==> src/rtl/tone_pkg.sv <==
// Shared definitions for the tone player: note frequency table, state
// encoding and the half-period helper used to build the tone table.
// Optional feature macro: TONE_PLAYER_GAP_EN adds the GAP state.
package tone_pkg;

  localparam int NUM_NOTES = 28;

  // Semitones C4 .. D#6, rounded to whole Hz.
  localparam int unsigned NOTE_HZ [NUM_NOTES] = '{
    262, 277, 294, 311, 330, 349, 370, 392, 415, 440, 466, 494,
    523, 554, 587, 622, 659, 698, 740, 784, 831, 880, 932, 988,
    1047, 1109, 1175, 1245
  };

`ifdef TONE_PLAYER_GAP_EN
  typedef enum logic [1:0] {IDLE, PLAY, GAP} state_e;
`else
  typedef enum logic [1:0] {IDLE, PLAY} state_e;
`endif

  // Clock cycles between toggles of the square wave for a given note.
  function automatic int unsigned half_period(input int unsigned clk_hz,
                                              input int unsigned code);
    return clk_hz / (2 * NOTE_HZ[code]);
  endfunction

endpackage

==> src/rtl/tone_player_if.sv <==
// Note-event handshake between a producer and the tone player.
interface tone_player_if #(
  parameter int NOTE_W = 6,
  parameter int DUR_W  = 12
);
  logic              note_valid;
  logic              note_ready;
  logic [NOTE_W-1:0] note_code;
  logic [DUR_W-1:0]  note_dur;

  modport master (output note_valid, output note_code, output note_dur,
                  input note_ready);
  modport slave  (input note_valid, input note_code, input note_dur,
                  output note_ready);
endinterface

==> src/rtl/tone_fifo.sv <==
// Note queue: power-of-two depth, pointers wrap naturally, flush empties
// the queue and wins over push and pop in the same cycle.
module tone_fifo #(
  parameter int DEPTH = 8,
  parameter int WIDTH = 18
) (
  input  logic                     clk,
  input  logic                     rst_n,
  input  logic                     push,
  input  logic                     pop,
  input  logic                     flush,
  input  logic [WIDTH-1:0]         wdata,
  output logic [WIDTH-1:0]         rdata,
  output logic                     full,
  output logic                     empty,
  output logic [$clog2(DEPTH):0]   level
);

  localparam int AW = $clog2(DEPTH);
  localparam int LW = AW + 1;
  localparam logic [LW-1:0] LVL_FULL = LW'(DEPTH);

  logic [AW-1:0]    wptr_q, wptr_d;
  logic [AW-1:0]    rptr_q, rptr_d;
  logic [LW-1:0]    level_q, level_d;
  logic [WIDTH-1:0] mem_q [DEPTH];
  logic             push_ok, pop_ok;

  assign push_ok = push && !full && !flush;
  assign pop_ok  = pop && !empty && !flush;

  // Next pointers and occupancy.
  always_comb begin
    wptr_d  = wptr_q;
    rptr_d  = rptr_q;
    level_d = level_q;
    if (flush) begin
      wptr_d  = '0;
      rptr_d  = '0;
      level_d = '0;
    end else begin
      if (push_ok) wptr_d = wptr_q + AW'(1);
      if (pop_ok)  rptr_d = rptr_q + AW'(1);
      if (push_ok && !pop_ok)      level_d = level_q + LW'(1);
      else if (pop_ok && !push_ok) level_d = level_q - LW'(1);
    end
  end

  // Pointer and occupancy registers.
  always_ff @(posedge clk or negedge rst_n) begin
    if (!rst_n) begin
      wptr_q  <= '0;
      rptr_q  <= '0;
      level_q <= '0;
    end else begin
      wptr_q  <= wptr_d;
      rptr_q  <= rptr_d;
      level_q <= level_d;
    end
  end

  // Storage; contents need no reset since occupancy guards every read.
  always_ff @(posedge clk) begin
    if (push_ok) mem_q[wptr_q] <= wdata;
  end

  assign rdata = mem_q[rptr_q];
  assign full  = (level_q == LVL_FULL);
  assign empty = (level_q == '0);
  assign level = level_q;

endmodule

==> src/rtl/tone_player.sv <==
// Queued square-wave tone player. Notes (code, duration in ms) are queued
// through the handshake interface and played in order; codes 0..27 are
// semitones C4..D#6, larger codes are rests.
// Optional feature macro: TONE_PLAYER_GAP_EN inserts a silent GAP_MS gap
// after every played note.
module tone_player
  import tone_pkg::*;
#(
  parameter int CLK_HZ = 50_000_000,
  parameter int DEPTH  = 8,
  parameter int NOTE_W = 6,
  parameter int DUR_W  = 12
`ifdef TONE_PLAYER_GAP_EN
  , parameter int GAP_MS = 20
`endif
) (
  input  logic                   clk,
  input  logic                   rst_n,
  tone_player_if.slave           note_if,
  input  logic                   flush,
  output logic                   sound,
  output logic                   busy,
  output logic                   note_done,
  output logic [$clog2(DEPTH):0] level
);

  localparam int MS_CYC = CLK_HZ / 1000;
  localparam int PRE_W  = $clog2(MS_CYC + 1);
  // Lowest note has the longest half period and sizes the counter.
  localparam int HC_W   = $clog2(half_period(CLK_HZ, 0) + 1);
  localparam int LVL_W  = $clog2(DEPTH) + 1;
  localparam int ENT_W  = NOTE_W + DUR_W;
  localparam logic [PRE_W-1:0] PRE_LAST = PRE_W'(MS_CYC - 1);
`ifdef TONE_PLAYER_GAP_EN
  localparam logic [DUR_W-1:0] GAP_LAST = DUR_W'(GAP_MS - 1);
`endif

  state_e             state_q, state_d;
  logic               head_vld_q, head_vld_d;
  logic               sound_q, sound_d;
  logic               done_q, done_d;
  logic               rdy_en_q, rdy_en_d;
  logic [HC_W-1:0]    hc_q, hc_d;
  logic [PRE_W-1:0]   pre_q, pre_d;
  logic [DUR_W-1:0]   ms_q, ms_d;
  logic [NOTE_W-1:0]  cur_code_q, cur_code_d;
  logic [DUR_W-1:0]   cur_dur_q, cur_dur_d;

  logic               ready, push, pop, load, restart;
  logic               fifo_full, fifo_empty;
  logic [ENT_W-1:0]   head;
  logic [NOTE_W-1:0]  head_code;
  logic [DUR_W-1:0]   head_dur;
  logic [LVL_W-1:0]   fifo_level;
  logic [HC_W-1:0]    half_tbl [NUM_NOTES];
  logic [HC_W-1:0]    half_lim;
  logic               is_tone, ms_tick, play_last, head_ok;

  // Ready comes only from registered occupancy plus the flush input; it
  // stays low until the first clock edge after reset releases.
  assign rdy_en_d           = 1'b1;
  assign ready              = rdy_en_q && !fifo_full && !flush;
  assign note_if.note_ready = ready;
  assign push               = note_if.note_valid && ready;
  assign {head_code, head_dur} = head;

  tone_fifo #(
    .DEPTH (DEPTH),
    .WIDTH (ENT_W)
  ) u_fifo (
    .clk   (clk),
    .rst_n (rst_n),
    .push  (push),
    .pop   (pop),
    .flush (flush),
    .wdata ({note_if.note_code, note_if.note_dur}),
    .rdata (head),
    .full  (fifo_full),
    .empty (fifo_empty),
    .level (fifo_level)
  );

  // Half-period reload values, fixed at elaboration (stored minus one).
  for (genvar g = 0; g < NUM_NOTES; g++) begin : g_half
    assign half_tbl[g] = HC_W'(half_period(CLK_HZ, g) - 1);
  end

  // Look up the current note; codes past the table are rests.
  always_comb begin
    half_lim = '0;
    is_tone  = 1'b0;
    for (int i = 0; i < NUM_NOTES; i++) begin
      if (int'(cur_code_q) == i) begin
        half_lim = half_tbl[i];
        is_tone  = 1'b1;
      end
    end
  end

  assign ms_tick   = (pre_q == PRE_LAST);
  assign play_last = ms_tick && (ms_q == cur_dur_q - DUR_W'(1));
  // A zero-duration head cannot start PLAY directly; IDLE retires it.
  assign head_ok   = !fifo_empty && (head_dur != '0);

  // Next-state, counters and outputs of the playback FSM.
  always_comb begin
    state_d    = state_q;
    head_vld_d = head_vld_q;
    sound_d    = sound_q;
    done_d     = 1'b0;
    hc_d       = hc_q;
    pre_d      = pre_q;
    ms_d       = ms_q;
    pop        = 1'b0;
    load       = 1'b0;
    restart    = 1'b0;
    if (flush) begin
      state_d    = IDLE;
      head_vld_d = 1'b0;
      restart    = 1'b1;
    end else begin
      case (state_q)
        IDLE: begin
          // Pop into the note register first, start it one edge later.
          if (head_vld_q) begin
            head_vld_d = 1'b0;
            if (cur_dur_q == '0) begin
              done_d = 1'b1;
            end else begin
              state_d = PLAY;
              restart = 1'b1;
            end
          end else if (!fifo_empty) begin
            pop        = 1'b1;
            load       = 1'b1;
            head_vld_d = 1'b1;
          end
        end
        PLAY: begin
          if (play_last) begin
            done_d  = 1'b1;
            restart = 1'b1;
`ifdef TONE_PLAYER_GAP_EN
            state_d = GAP;
`else
            if (head_ok) begin
              pop  = 1'b1;
              load = 1'b1;
            end else begin
              state_d = IDLE;
            end
`endif
          end else begin
            if (ms_tick) begin
              pre_d = '0;
              ms_d  = ms_q + DUR_W'(1);
            end else begin
              pre_d = pre_q + PRE_W'(1);
            end
            if (is_tone) begin
              if (hc_q == half_lim) begin
                hc_d    = '0;
                sound_d = !sound_q;
              end else begin
                hc_d = hc_q + HC_W'(1);
              end
            end
          end
        end
`ifdef TONE_PLAYER_GAP_EN
        GAP: begin
          if (ms_tick && (ms_q == GAP_LAST)) begin
            restart = 1'b1;
            if (head_ok) begin
              pop     = 1'b1;
              load    = 1'b1;
              state_d = PLAY;
            end else begin
              state_d = IDLE;
            end
          end else if (ms_tick) begin
            pre_d = '0;
            ms_d  = ms_q + DUR_W'(1);
          end else begin
            pre_d = pre_q + PRE_W'(1);
          end
        end
`endif
        default: state_d = IDLE;
      endcase
    end
    if (restart) begin
      hc_d    = '0;
      pre_d   = '0;
      ms_d    = '0;
      sound_d = 1'b0;
    end
  end

  assign cur_code_d = load ? head_code : cur_code_q;
  assign cur_dur_d  = load ? head_dur  : cur_dur_q;

  // Control state; reset abandons any note in progress.
  always_ff @(posedge clk or negedge rst_n) begin
    if (!rst_n) begin
      state_q    <= IDLE;
      head_vld_q <= 1'b0;
      sound_q    <= 1'b0;
      done_q     <= 1'b0;
      rdy_en_q   <= 1'b0;
      hc_q       <= '0;
      pre_q      <= '0;
      ms_q       <= '0;
    end else begin
      state_q    <= state_d;
      head_vld_q <= head_vld_d;
      sound_q    <= sound_d;
      done_q     <= done_d;
      rdy_en_q   <= rdy_en_d;
      hc_q       <= hc_d;
      pre_q      <= pre_d;
      ms_q       <= ms_d;
    end
  end

  // Current note payload; only meaningful once loaded from the queue.
  always_ff @(posedge clk) begin
    cur_code_q <= cur_code_d;
    cur_dur_q  <= cur_dur_d;
  end

  assign sound     = sound_q;
  assign note_done = done_q;
  assign level     = fifo_level;
  assign busy      = (state_q != IDLE) || !fifo_empty || head_vld_q;

endmodule

==> src/flat_wrapper.sv <==
// flat-port wrapper written by rule: the top's interface ports become plain ports
module tone_player_flat import tone_pkg::*;
#(
  parameter int CLK_HZ = 50_000_000,
  parameter int DEPTH  = 8,
  parameter int NOTE_W = 6,
  parameter int DUR_W  = 12

)
  (clk, rst_n, flush, sound, busy, note_done, level, note_if_note_valid, note_if_note_code, note_if_note_dur, note_if_note_ready);
  tone_player_if #(.NOTE_W(NOTE_W), .DUR_W(DUR_W)) note_if_i ();
  input  logic clk;
  input  logic rst_n;
  input  logic flush;
  output logic sound;
  output logic busy;
  output logic note_done;
  output logic [$clog2(DEPTH):0] level;
  input wire logic [$bits(note_if_i.note_valid)-1:0] note_if_note_valid;
  input wire logic [$bits(note_if_i.note_code)-1:0] note_if_note_code;
  input wire logic [$bits(note_if_i.note_dur)-1:0] note_if_note_dur;
  output wire logic [$bits(note_if_i.note_ready)-1:0] note_if_note_ready;
  assign note_if_i.note_valid = note_if_note_valid;
  assign note_if_i.note_code = note_if_note_code;
  assign note_if_i.note_dur = note_if_note_dur;
  assign note_if_note_ready = note_if_i.note_ready;
  tone_player #(.CLK_HZ(CLK_HZ), .DEPTH(DEPTH), .NOTE_W(NOTE_W), .DUR_W(DUR_W)) u_core (.clk(clk), .rst_n(rst_n), .note_if(note_if_i), .flush(flush), .sound(sound), .busy(busy), .note_done(note_done), .level(level));
endmodule
==> config.mk <==
export PLATFORM = ihp-sg13g2
export DESIGN_NAME = tone_player_flat
export DESIGN_NICKNAME = d
export VERILOG_FILES = /design/src/rtl/tone_pkg.sv /design/src/rtl/tone_player_if.sv /design/src/rtl/tone_fifo.sv /design/src/rtl/tone_player.sv /design/src/flat_wrapper.sv
export SDC_FILE = /design/constraint.sdc
export NUM_CORES = 1
export LEC_CHECK = 0
export BUFFER_PORTS_ARGS = -buffer_cell sg13g2_buf_4
export CAP_MARGIN = 20
export CELL_PAD_IN_SITES_DETAIL_PLACEMENT = 0
export CELL_PAD_IN_SITES_GLOBAL_PLACEMENT = 1
export CORE_MARGIN = 20
export CORE_UTILIZATION = 50
export CTS_CLUSTER_SIZE = 7
export DETAILED_ROUTE_END_ITERATION = 10
export GPL_ROUTABILITY_DRIVEN = 0
export HOLD_SLACK_MARGIN = 0.05
export PLACE_DENSITY_LB_ADDON = 0.1
export SYNTH_ARGS = -nofsm -noshare
export SYNTH_HDL_FRONTEND = slang
export SYNTH_HIERARCHICAL = 1
export SYNTH_SLANG_ARGS = --single-unit
==> constraint.sdc <==
create_clock -name clk -period 4.8 [get_ports clk]
set_input_delay 0.96 -clock clk [delete_from_list [all_inputs] [get_ports clk]]
set_output_delay 0.96 -clock clk [all_outputs]
set_load 0.05 [all_outputs]
# After elaboration in Yosys (flattened, before gate mapping)
# Memories as Yosys holds them, arrays and structs flattened.
# Cells that the tools add are included.
# totals
reg_bits	79
wordCells	208
n_memories	1
input_bits	22
out_inout_bits	8
mem_bits_rw	144
# op_classes
n_reduce_logical	38
mux	110
n_eq_ne	38
n_addsub	8
# memory_table
name	depth	width	read_ports	rd_clocked_by_memory_dff	write_ports	line	rtl
u_core.u_fifo.mem_q	8	18	1	0	1	tone_fifo.sv:26	logic [WIDTH-1:0] mem_q [DEPTH];
# op_table
cell	count
two-way mux 17 bit	34
two-way mux 16 bit	5
== test 6 bit (second input constant)	12
two-way mux 12 bit	5
two-way mux 1 bit	50
== test 6 x 5 -> 1 bit (second input constant)	8
== test 6 x 4 -> 1 bit (second input constant)	4
adder 17 x 1 -> 17 bit (second input constant)	1
== test 17 bit	1
adder 16 x 1 -> 16 bit (second input constant)	1
== test 16 bit (second input constant)	1
nonzero test 2 bit	8
adder 12 x 1 -> 12 bit (second input constant)	1
== test 12 bit	1
== test 6 x 3 -> 1 bit (second input constant)	2
zero test 12 bit	1
two-way mux 3 bit	4
two-way mux 4 bit	3
AND reduction 4 bit	3
nonzero test 12 bit	1
subtractor 12 x 1 -> 12 bit (second input constant)	1
logical AND 1 bit	11
two-way mux 2 bit	5
adder 3 x 1 -> 3 bit (second input constant)	2
other kinds (18)	29

# Logic depth before layout (Yosys ltp)
# Gate-level depths: netlist of run 1.
# logic_depth
depth_word	36
mapped_depth	18
depth_no_buf	12

# Cells and area by module
# The synthesis of run 1 kept the hierarchy.
# by_module_without_submodules
module	area_per_inst_um2	cells_each	instances
tone_fifo	13522.7	482	1
tone_player	8993.3	643	1

# Worst setup path after synthesis of run 1
# Ideal clock, no wire load.
# synth_timing
kind	input to register
from	input port flush
to	memory u_core.u_fifo.mem_q[7][10]
cell_stages	10
t_arrival_ns	2.537
path_slack_ns	2.141
path_cell_list	buf_1 > nor3_1 > and2_1 > buf_8 > nand2_1 > a21o_2 > nor2_2 > buf_8 > buf_16 > mux2_1
# synth_between
elab_chain_len	7
# synth_lines
element	line	rtl
start, declared	flat_wrapper.sv:14	input logic flush;
zero test 1 bit	tone_player.sv:62	assign ready = rdy_en_q && !fifo_full && !flush;
logical AND 1 bit	tone_player.sv:62	
named net note_if_note_ready	flat_wrapper.sv:22	output wire logic [$bits(note_if_i.note_ready)-1:0] note_if_note_ready;
logical AND 1 bit	tone_player.sv:64	assign push = note_if.note_valid && ready;
named net u_core.push	tone_player.sv:49	logic ready, push, pop, load, restart;
logical AND 1 bit (2 in series)	tone_fifo.sv:29	assign push_ok = push && !full && !flush;
two-way mux 1 bit	tone_fifo.sv:64	if (push_ok) mem_q[wptr_q] <= wdata;
two-way mux 1 bit (implied by the code)	tone_fifo.sv:64	
end, declared	tone_fifo.sv:26	
# The timed path passes the listed nets, and every way through them passes these cells.

# Final worst setup path of run 1
# layout_timing
from	register u_core.u_fifo.rptr_q[0]
to	register u_core.cur_dur_q[2]
# layout_between
elab_chain_len	7
# layout_lines
element	line	rtl
start, declared	tone_fifo.sv:24	logic [AW-1:0] rptr_q, rptr_d;
start signal, assigned	tone_fifo.sv:57	rptr_q <= rptr_d;
memory read (8 x 18 bit) *	--	
named net u_core.head[2]	tone_player.sv:51	logic [ENT_W-1:0] head;
nonzero test 12 bit	tone_player.sv:103	assign head_ok = !fifo_empty && (head_dur != '0);
logical AND 1 bit	tone_player.sv:103	
two-way mux 1 bit	tone_player.sv:146	if (head_ok) begin
two-way mux 1 bit	tone_player.sv:140	if (play_last) begin
case mux 1 bit (2 select lines)	tone_player.sv:122	case (state_q)
two-way mux 1 bit	tone_player.sv:117	if (flush) begin
end signal, assigned	tone_player.sv:229	cur_dur_q <= cur_dur_d;
end, declared	tone_player.sv:47	logic [DUR_W-1:0] cur_dur_q, cur_dur_d;
# The timed path passes the listed nets; every way through them passes the cells marked *.
# A chain may end at the register's enable or synchronous reset.

==> results.ini, run 1 <==
[cells_and_area]
layout.filler_cells=2255
syn_to_final_growth_pct=11.5
most-common-layout-cells=222 x dfrbpq_1, 168 x mux2_1, 163 x tiehi, 88 x buf_1, 74 x nor2_1
nets=1363
layout.cells.most_common=dfrbpq_1
final_layout_size_suffix_gt1_frac=0.0769
final_core_utilization=0.571
stdcell_area_mm2=0.0251
antennaDiodeCount=0

[synth]
synth.area.top_cells=dfrbpq_1 48%, mux2_1 14%, mux4_1 6.3%
synth.ff_latch_count=222
yosysTopAreaCell=dfrbpq_1
synthesis.instances=1125
post_synth_num_cell_types=40
synth_largest_type_area_fraction=0.483
synth_warnings=5
ys_seq_area_frac=0.483
post_synthesis_area_per_instance_um2=20.0
netlist_area_mm2=0.0225

[timing]
number_of_max_fanout_violations_in_the_final_report=0
max_freq_ghz=0.347
totalNegativeSetupSlack_ps=0
slew_headroom=0.834
fin_ws_ps=1910
finClkSkew_ps=9.38
final.period_utilization=0.601
report.final.slew_viol_count=0
min_period_ps=2890
finalSetupViolations=0
grt_setup_unrepaired=false
final-hold-violation-count=0
worstMarginPinSlew_ps=416

[floorplanning]
floorplan.initialDensity=0.512
die-area_mm2=0.0636
core_area_mm2=0.0440
die_height_um=252
die-width_um=252
fp-row-count=55
ios=30
n_tap_cell=0

[route]
1st_iter_drt_viols=355
drt-vias-per-instance=6.37
post_drt_wl_per_cell_um=28.4
detail-route-antenna-nets=0
routed-via-count=8534
detailedRoute.firstPassIterationCount=4
wl_um=38000
drc_errors=0

[critical_path]
slowest_stage=buf_1
biggest_fanout_along_the_worst_timing_path=8
endpoint_kind=flop
timing.setup.critical_path_class=flop to flop
worstSetupStartpointType=flop
critPathMaxStageDelay_ps=410
crit_path_most_repeated_cell=buf_1
crit_arrival_ps=3060
timing.critical_path.required_ps=4970
crit_path_cell_trace=buf_1 > buf_1 > mux4_1 > mux2_1 > nor4_1 > nand3_1 > nand3_1 > inv_1 > a22oi_1 > buf_1 > buf_1 > mux2_1

[clock_network]
clock_sinks=222
cts.reportedPaths.clkPinSlew_ps=20
clock-root-buffer=buf_8
cts_hold_repair.buffers=0
tritoncts.num_buffers=41
post-cts-setup-buffers=0
max-clock-path-buffers=3
ctsResizeCount=0
cts_tree=built
insertion_delay_ps=290
htree_num_levels=3

[run_status]
run_status=finished, final reports clean

[power_and_ir_drop]
total_leakage_power_nw=1330
vdd.ir_drop.worst_mv=2.50
power.total_mw=4.89
powerDensity_mw_per_mm2=195

[job]
max_cap_viol_count=0

[placement]
post-dp-hpwl_um=28600
detailedPlace.worstSlack_ps=1880
placement.io_buffers=29
post_dp_cell_area_mm2=0.0234

[grt]
grt_util_all_layers=0.0791
antenna_found_initial=0
grt_pass1_vias=8909
maximum_number_of_pins_on_one_net_before_global_route_repair=9
grt_overflow=0
grt_pass1_wl_um=60800

[min_path]
hp-class=flop to flop

[kinds of logic (layout without fill, tap and decap cells)]
kind of cell / after synthesis / count (layout) / share of synthesized area
simple gates: 377 / 377 / 0.152
flops: 222 / 222 / 0.483
mux: 221 / 221 / 0.212
buf+inv: 133 / 187 / 0.0649
compound gates: 126 / 126 / 0.0584
xor+xnor: 44 / 44 / 0.0284
other cells: 2 / 163 / 0.000645
[synthesized netlist by cell type, drive strengths merged]
| master | number |
|---|---|
| mux2 | 184 |
| inv | 28 |
| xor2 | 23 |
| a21o | 16 |
| and4 | 6 |
| nand4 | 26 |
| or4 | 6 |
| nand3b | 9 |
| and3 | 7 |
| mux4 | 37 |
| dfrbpq | 222 |
| tiehi | 2 |
| nor2b | 24 |
| nor3 | 39 |
| xnor2 | 21 |
| o21ai | 42 |
| nand3 | 44 |
| a22oi | 19 |
| a221oi | 11 |
| or2 | 8 |
| nor4 | 19 |
| nand2b | 24 |
| a21oi | 38 |
| nor2 | 79 |
| or3 | 4 |
| buf | 105 |
| and2 | 20 |
| nand2 | 62 |
[stage by stage]
step,hold WS [ps],std cells
3_5_place_dp,310,1298
4_1_cts,317,1340
2_1_floorplan,296,1286
6_report,315,1340
5_1_grt,326,1340
3_3_place_gp,308,1298
[cell type report]
cell class | count | area [µm²] | share of cell area
multi-input combinational | 768 | 10200 | 0.405
tie | 163 | 1180 | 0.0471
sequential | 222 | 10900 | 0.433
timing repair buffer | 117 | 1060 | 0.0422
clock inverter | 1 | 7.26 | 0.000289
inverter | 28 | 154 | 0.00614
clock buffer | 41 | 1660 | 0.0663
[registers in the layout, indices dropped and copies added, names as in the netlist]
name                  cells
u_core/hc_q              17
u_core/head_vld_q         1
u_core/ms_q              12
u_core/cur_dur_q         12
u_core/pre_q             16
u_core/note_done          1
u_core/u_fifo/level       4
u_core/rdy_en_q           1
u_core/u_fifo/rptr_q      3
u_core/state_q            1
u_core/cur_code_q         6
u_core/u_fifo/wptr_q      3
u_core/u_fifo/mem_q     144
u_core/sound              1
[report_power, final]
part           switching, mW  total [mW]  internal (mW)
logic                  0.287       0.533          0.246
clock network          0.561        1.67           1.10
registers             0.0540        2.69           2.64
total                  0.901        4.89           3.99
[worst paths after layout]
path                                            start  slack, ps  cells after the start                         end
max                           u_core/u_fifo/rptr_q[0]       1910                     12         u_core/cur_dur_q[2]
min                        u_core/u_fifo/mem_q[7][12]        310                      1  u_core/u_fifo/mem_q[7][12]
max reg2reg                   u_core/u_fifo/rptr_q[0]       1910                     12         u_core/cur_dur_q[2]
min reg2reg                u_core/u_fifo/mem_q[7][12]        310                      1  u_core/u_fifo/mem_q[7][12]
max in group asynchronous                       rst_n       3190                      4     u_core/u_fifo/rptr_q[1]
min in group asynchronous                       rst_n       1070                      2            u_core/pre_q[15]
[metal layers]
| layer | routed length [µm] | vias to the layer above | GRT usage |
|---|---|---|---|
| Metal4 | 325 | 0 | 0 |
| Metal1 | - | 4486 | - |
| Metal2 | 21300 | 3970 | 0.204 |
| Metal3 | 16400 | 78 | 0.122 |
| Metal5 | 0 | - | 0 |
[worst max-delay path: cells and delay by family, from the launching register on]
kind | cells | cell delay [ps]
AOI/OAI and AO/OA | 1 | 200
muxes | 3 | 700
DFF | 1 | 220
buffers and inverters | 5 | 1240
and+or+nand+nor | 3 | 410
No activity file was read; power rests on OpenSTA's default activity.
==> run 2, diff against run 1 <==
--- a/config.mk
+++ b/config.mk
@@ -5,6 +5,7 @@
 export SDC_FILE = /design/constraint.sdc
 export NUM_CORES = 1
 export LEC_CHECK = 0
+export ABC_AREA = 1
 export BUFFER_PORTS_ARGS = -buffer_cell sg13g2_buf_4
 export CAP_MARGIN = 20
 export CELL_PAD_IN_SITES_DETAIL_PLACEMENT = 0
==> constraint.sdc (replaced) <==
create_clock -name clk -period 2.9 [get_ports clk]
set_input_delay 0.58 -clock clk [delete_from_list [all_inputs] [get_ports clk]]
set_output_delay 0.58 -clock clk [all_outputs]
set_load 0.05 [all_outputs]
==> run 2 against run 1 <==
Final cell count increased by 33%. Wire length rose by 12%. Combinational power grew to 4.5 times the previous value. Synthesized area is 0.44% lower. Register-to-register slack lost 1600 ps. Core utilization rose by 1.2 points. Sequential share of layout area down 0.82 points. Die area decreased by 0.36%. Highest routed layer is now Metal5. Critical endpoint is now u_core/cur_dur_q[0]. Setup slack worse by 1600 ps.
==> results.ini, run 2 <==
[run_status]
run_status=finished, final reports clean  ; unchanged

[grt]
globalRoute.busiestLayer=Metal2  ; unchanged
global_routing_metal3_resource_utilization=0.147  ; was 0.122
grt_pass1_vias=10600  ; was 8,909
grtUsagemetal4=0  ; unchanged
grt_util_all_layers=0.0904  ; was 0.0791
grt_pass1_wl_um=68000  ; was 60,800 µm
maximum_number_of_pins_on_one_net_before_global_route_repair=9  ; unchanged
antenna_found_initial=0  ; unchanged
grt_overflow=0  ; unchanged
groute.layer.metal2.usage=0.222  ; was 0.204

[timing]
final-hold-violation-count=0  ; unchanged
finalSetupViolations=0  ; unchanged
min_period_ps=2610  ; was 2890 ps
slew_headroom=0.855  ; was 0.834
fin_ws_ps=292  ; was 1910 ps
finClkSkew_ps=10.3  ; was 9.38 ps
report.final.slew_viol_count=0  ; unchanged
max_freq_ghz=0.383  ; was 0.347 GHz
final_hold_slack_ps=287  ; was 315 ps
final.period_utilization=0.899  ; was 0.601
worstMarginPinSlew_ps=362  ; was 416 ps
number_of_max_fanout_violations_in_the_final_report=0  ; unchanged

[route]
1st_iter_drt_viols=590  ; was 355
detail-route-antenna-nets=0  ; unchanged
wl_um=42600  ; was 38,000 µm
detail_route.wirelength.metal2_um=22400  ; was 21,300 µm
dr_wl_metal3_um=19200  ; was 16,400 µm
routed-wl-metal4_um=1070  ; was 325 µm
routed-via-count=10500  ; was 8,534
post_drt_wl_per_cell_um=23.9  ; was 28.4 µm
detailedRoute.firstPassIterationCount=5  ; was 4
drc_errors=0  ; unchanged
drt-vias-per-instance=5.91  ; was 6.37

[cells_and_area]
ff_latch_area_mm2=0.0109  ; unchanged
syn_to_final_growth_pct=14.2  ; was 11.5%
layout.filler_cells=2377  ; was 2,255
layout.cells.most_common=nand2_1  ; was dfrbpq_1
antennaDiodeCount=0  ; unchanged
nets=1805  ; was 1,363
largest_register_ff_count=144  ; unchanged
most-common-layout-cells=363 x nand2_1, 222 x dfrbpq_1, 172 x o21ai_1, 163 x tiehi, 112 x inv_1  ; was 222 x dfrbpq_1, 168 x mux2_1, 163 x tiehi, 88 x buf_1, 74 x nor2_1
stdcell_area_mm2=0.0256  ; was 0.0251 mm²
final_layout_size_suffix_gt1_frac=0.0780  ; was 0.0769
reg.largest.list=u_core/u_fifo/mem_q x144, u_core/hc_q x17, u_core/pre_q x16  ; unchanged
multiInputGateArea_mm2=0.00982  ; was 0.0102 mm²
largest_register=u_core/u_fifo/mem_q  ; unchanged

[critical_path]
timing.reg2reg.setup_slack_ps=290  ; was 1910 ps
timing.critical_path.required_ps=3070  ; was 4970 ps
ff2ff_path_depth=22  ; was 12
worstSetupStartpointType=flop  ; unchanged
crit_arrival_ps=2780  ; was 3060 ps
endpoint_kind=flop  ; unchanged
biggest_fanout_along_the_worst_timing_path=8  ; unchanged
r2r-end=u_core/cur_dur_q[0]  ; was u_core/cur_dur_q[2]
timing.critical_path.from=u_core/u_fifo/rptr_q[0]  ; unchanged
timing.setup.critical_path_class=flop to flop  ; unchanged
r2r_start=u_core/u_fifo/rptr_q[0]  ; unchanged

[power_and_ir_drop]
comb_power_share=0.241  ; was 0.109
clockPowerShare=0.274  ; was 0.341
powerDensity_mw_per_mm2=393  ; was 195 mW/mm²
vdd.ir_drop.worst_mv=23.2  ; was 2.50 mV
power.share.switching=0.264  ; was 0.184
power_frac_seq=0.485  ; was 0.550
internal_power_mw=7.40  ; was 3.99 mW
total_leakage_power_nw=1280  ; was 1330 nW
power_spent_charging_and_discharging_nets_mw=2.65  ; was 901 µW

[synth]
netlist_area_mm2=0.0224  ; was 0.0225 mm²
area_fraction_in_compound_gates_after_synthesis=0.120  ; was 0.0584
synth.area.top_cells=dfrbpq_1 49%, nand2_1 12%, o21ai_1 7.0%  ; was dfrbpq_1 48%, mux2_1 14%, mux4_1 6.3%
synth_xor_area_frac=0.0324  ; was 0.0284
synth_warnings=5  ; unchanged
synthesis.instances=1504  ; was 1,125
yosysTopAreaCell=dfrbpq_1  ; unchanged
netlist_top_cells_count=364 x nand2_1, 222 x dfrbpq_1, 172 x o21ai_1, 112 x inv_1, 108 x nor2_1  ; was 222 x dfrbpq_1, 168 x mux2_1, 74 x nor2_1, 64 x buf_1, 62 x nand2_1
ys_seq_area_frac=0.485  ; was 0.483
post_synthesis_area_per_instance_um2=14.9  ; was 20.0 µm²
synth_comb_area_leader=simple AND/OR/NAND/NOR gates  ; was multiplexers
synth.ff_latch_count=222  ; unchanged
synth_largest_type_area_fraction=0.485  ; was 0.483
yosys_most_used_dff=dfrbpq_1  ; unchanged
post_synth_num_cell_types=33  ; was 40
synth_simple_gate_area_share=0.275  ; was 0.152
post_synth_mux_area_share=0.0105  ; was 0.212
dominant_cell_by_count_in_the_synthesized_netlist=nand2_1  ; was dfrbpq_1

[min_path]
min_path_cells=2  ; was 1
min-delay-start=u_core/u_fifo/mem_q[0][4]  ; was u_core/u_fifo/mem_q[7][12]
min_delay_worst_endpoint=u_core/u_fifo/mem_q[0][4]  ; was u_core/u_fifo/mem_q[7][12]
hp-class=flop to flop  ; unchanged

[floorplanning]
floorplan.initialDensity=0.511  ; was 0.512
n_tap_cell=0  ; unchanged
core_area_mm2=0.0439  ; was 0.0440 mm²
ios=30  ; unchanged
die-area_mm2=0.0634  ; was 0.0636 mm²
fp-row-count=55  ; unchanged
die_height_um=252  ; about the same
die-width_um=252  ; about the same

[job]
max_cap_viol_count=0  ; unchanged

[clock_network]
max-clock-path-buffers=3  ; unchanged
clock_sinks=222  ; unchanged
cts_tree=built  ; unchanged
htree_num_levels=3  ; unchanged
tritoncts.num_buffers=41  ; unchanged
clock-root-buffer=buf_8  ; unchanged
cts_hold_repair.buffers=0  ; unchanged
cts.reportedPaths.clkPinSlew_ps=20  ; about the same
insertion_delay_ps=290  ; about the same

[placement]
post_dp_cell_area_mm2=0.0238  ; was 0.0234 mm²
post-dp-hpwl_um=33100  ; was 28,600 µm
placement.io_buffers=29  ; unchanged
detailedPlace.worstSlack_ps=98.0  ; was 1880 ps

## run 2: changes by cell type in the layout (fill, tap and decap cells not counted), sizes merged, moves of 25 or more
cell   previous run  this run
nand2            62       389
mux2            184        13
o21ai            42       172
inv              29       118
nand3            44        93
nor2             79       123
mux4             37         0
buf             158       193
xnor2            21        46
## run 2: power groups by stage
stage	registers (mW)	logic (mW)	clock network, mW
after floorplan	4.86	1.81	0
after global placement	4.92	2.36	0
after detailed placement	4.91	2.39	0
after CTS	4.88	2.40	2.79
after global routing	4.91	2.73	2.90
final	4.87	2.42	2.76
## run 2: cells by family after synthesis
group | count (synthesis)
compound gates | 271
xor+xnor | 50
buf+inv | 194
flops | 222
mux | 13
other cells | 2
simple gates | 752
## run 2: layout make-up
type | instances | area share
flip-flops and latches | 222 | 0.425
multi-input cells | 1086 | 0.384
clock buffers | 41 | 0.0650
repair buffers | 152 | 0.0545
tie cells | 163 | 0.0462
inverters | 117 | 0.0254
clock inverters | 1 | 0.000284
## run 2: how the worst max path moves through the flow
stage | cells after the start | end
global placement | 21 | u_core/u_fifo/level[3]
CTS | 19 | u_core/u_fifo/level[2]
global route | 22 | u_core/cur_dur_q[0]
finish | 22 | u_core/cur_dur_q[0]
detailed placement | 21 | u_core/u_fifo/level[3]
floorplan | 23 | u_core/u_fifo/level[2]
## run 2: per-stage QoR
stage / power [mW] / cells / TNS, ps / utilization
6_report: 10.1 / 1782 / 0 / 0.583
5_1_grt: 10.5 / 1782 / -20.2 / 0.583
4_1_cts: 10.1 / 1767 / 0 / 0.580
3_5_place_dp: 7.31 / 1725 / 0 / 0.542
3_3_place_gp: 7.28 / 1725 / 0 / 0.542
2_1_floorplan: 6.67 / 1665 / 0 / -
## run 2: repair_timing
action / in CTS / in global routing
setup endpoints to repair: 0 / 13
setup buffers: 0 / 15
gates resized for setup: 0 / 3
## run 2: layer usage
| layer | share of wire | up-vias |
|---|---|---|
| Metal1 | - | 5556 |
| Metal2 | 0.52 | 4759 |
| Metal3 | 0.45 | 219 |
| Metal4 | 0.025 | 2 |
| Metal5 | 0.00016 | - |
## run 2: critical path: stages, from the launching register on
cell	delay, ps
dfrbpq_1	220
buf_2	160
buf_2	150
buf_1	150
nand2b_1	70
nand3_1	100
a22oi_1	180
nor4_2	100
and3_1	110
nor3_1	130
nand4_1	290
buf_1	130
buf_1	60
buf_1	70
buf_1	60
buf_1	60
buf_1	70
buf_1	70
buf_1	60
buf_1	60
buf_1	60
nand3_1	40
nand2_1	50
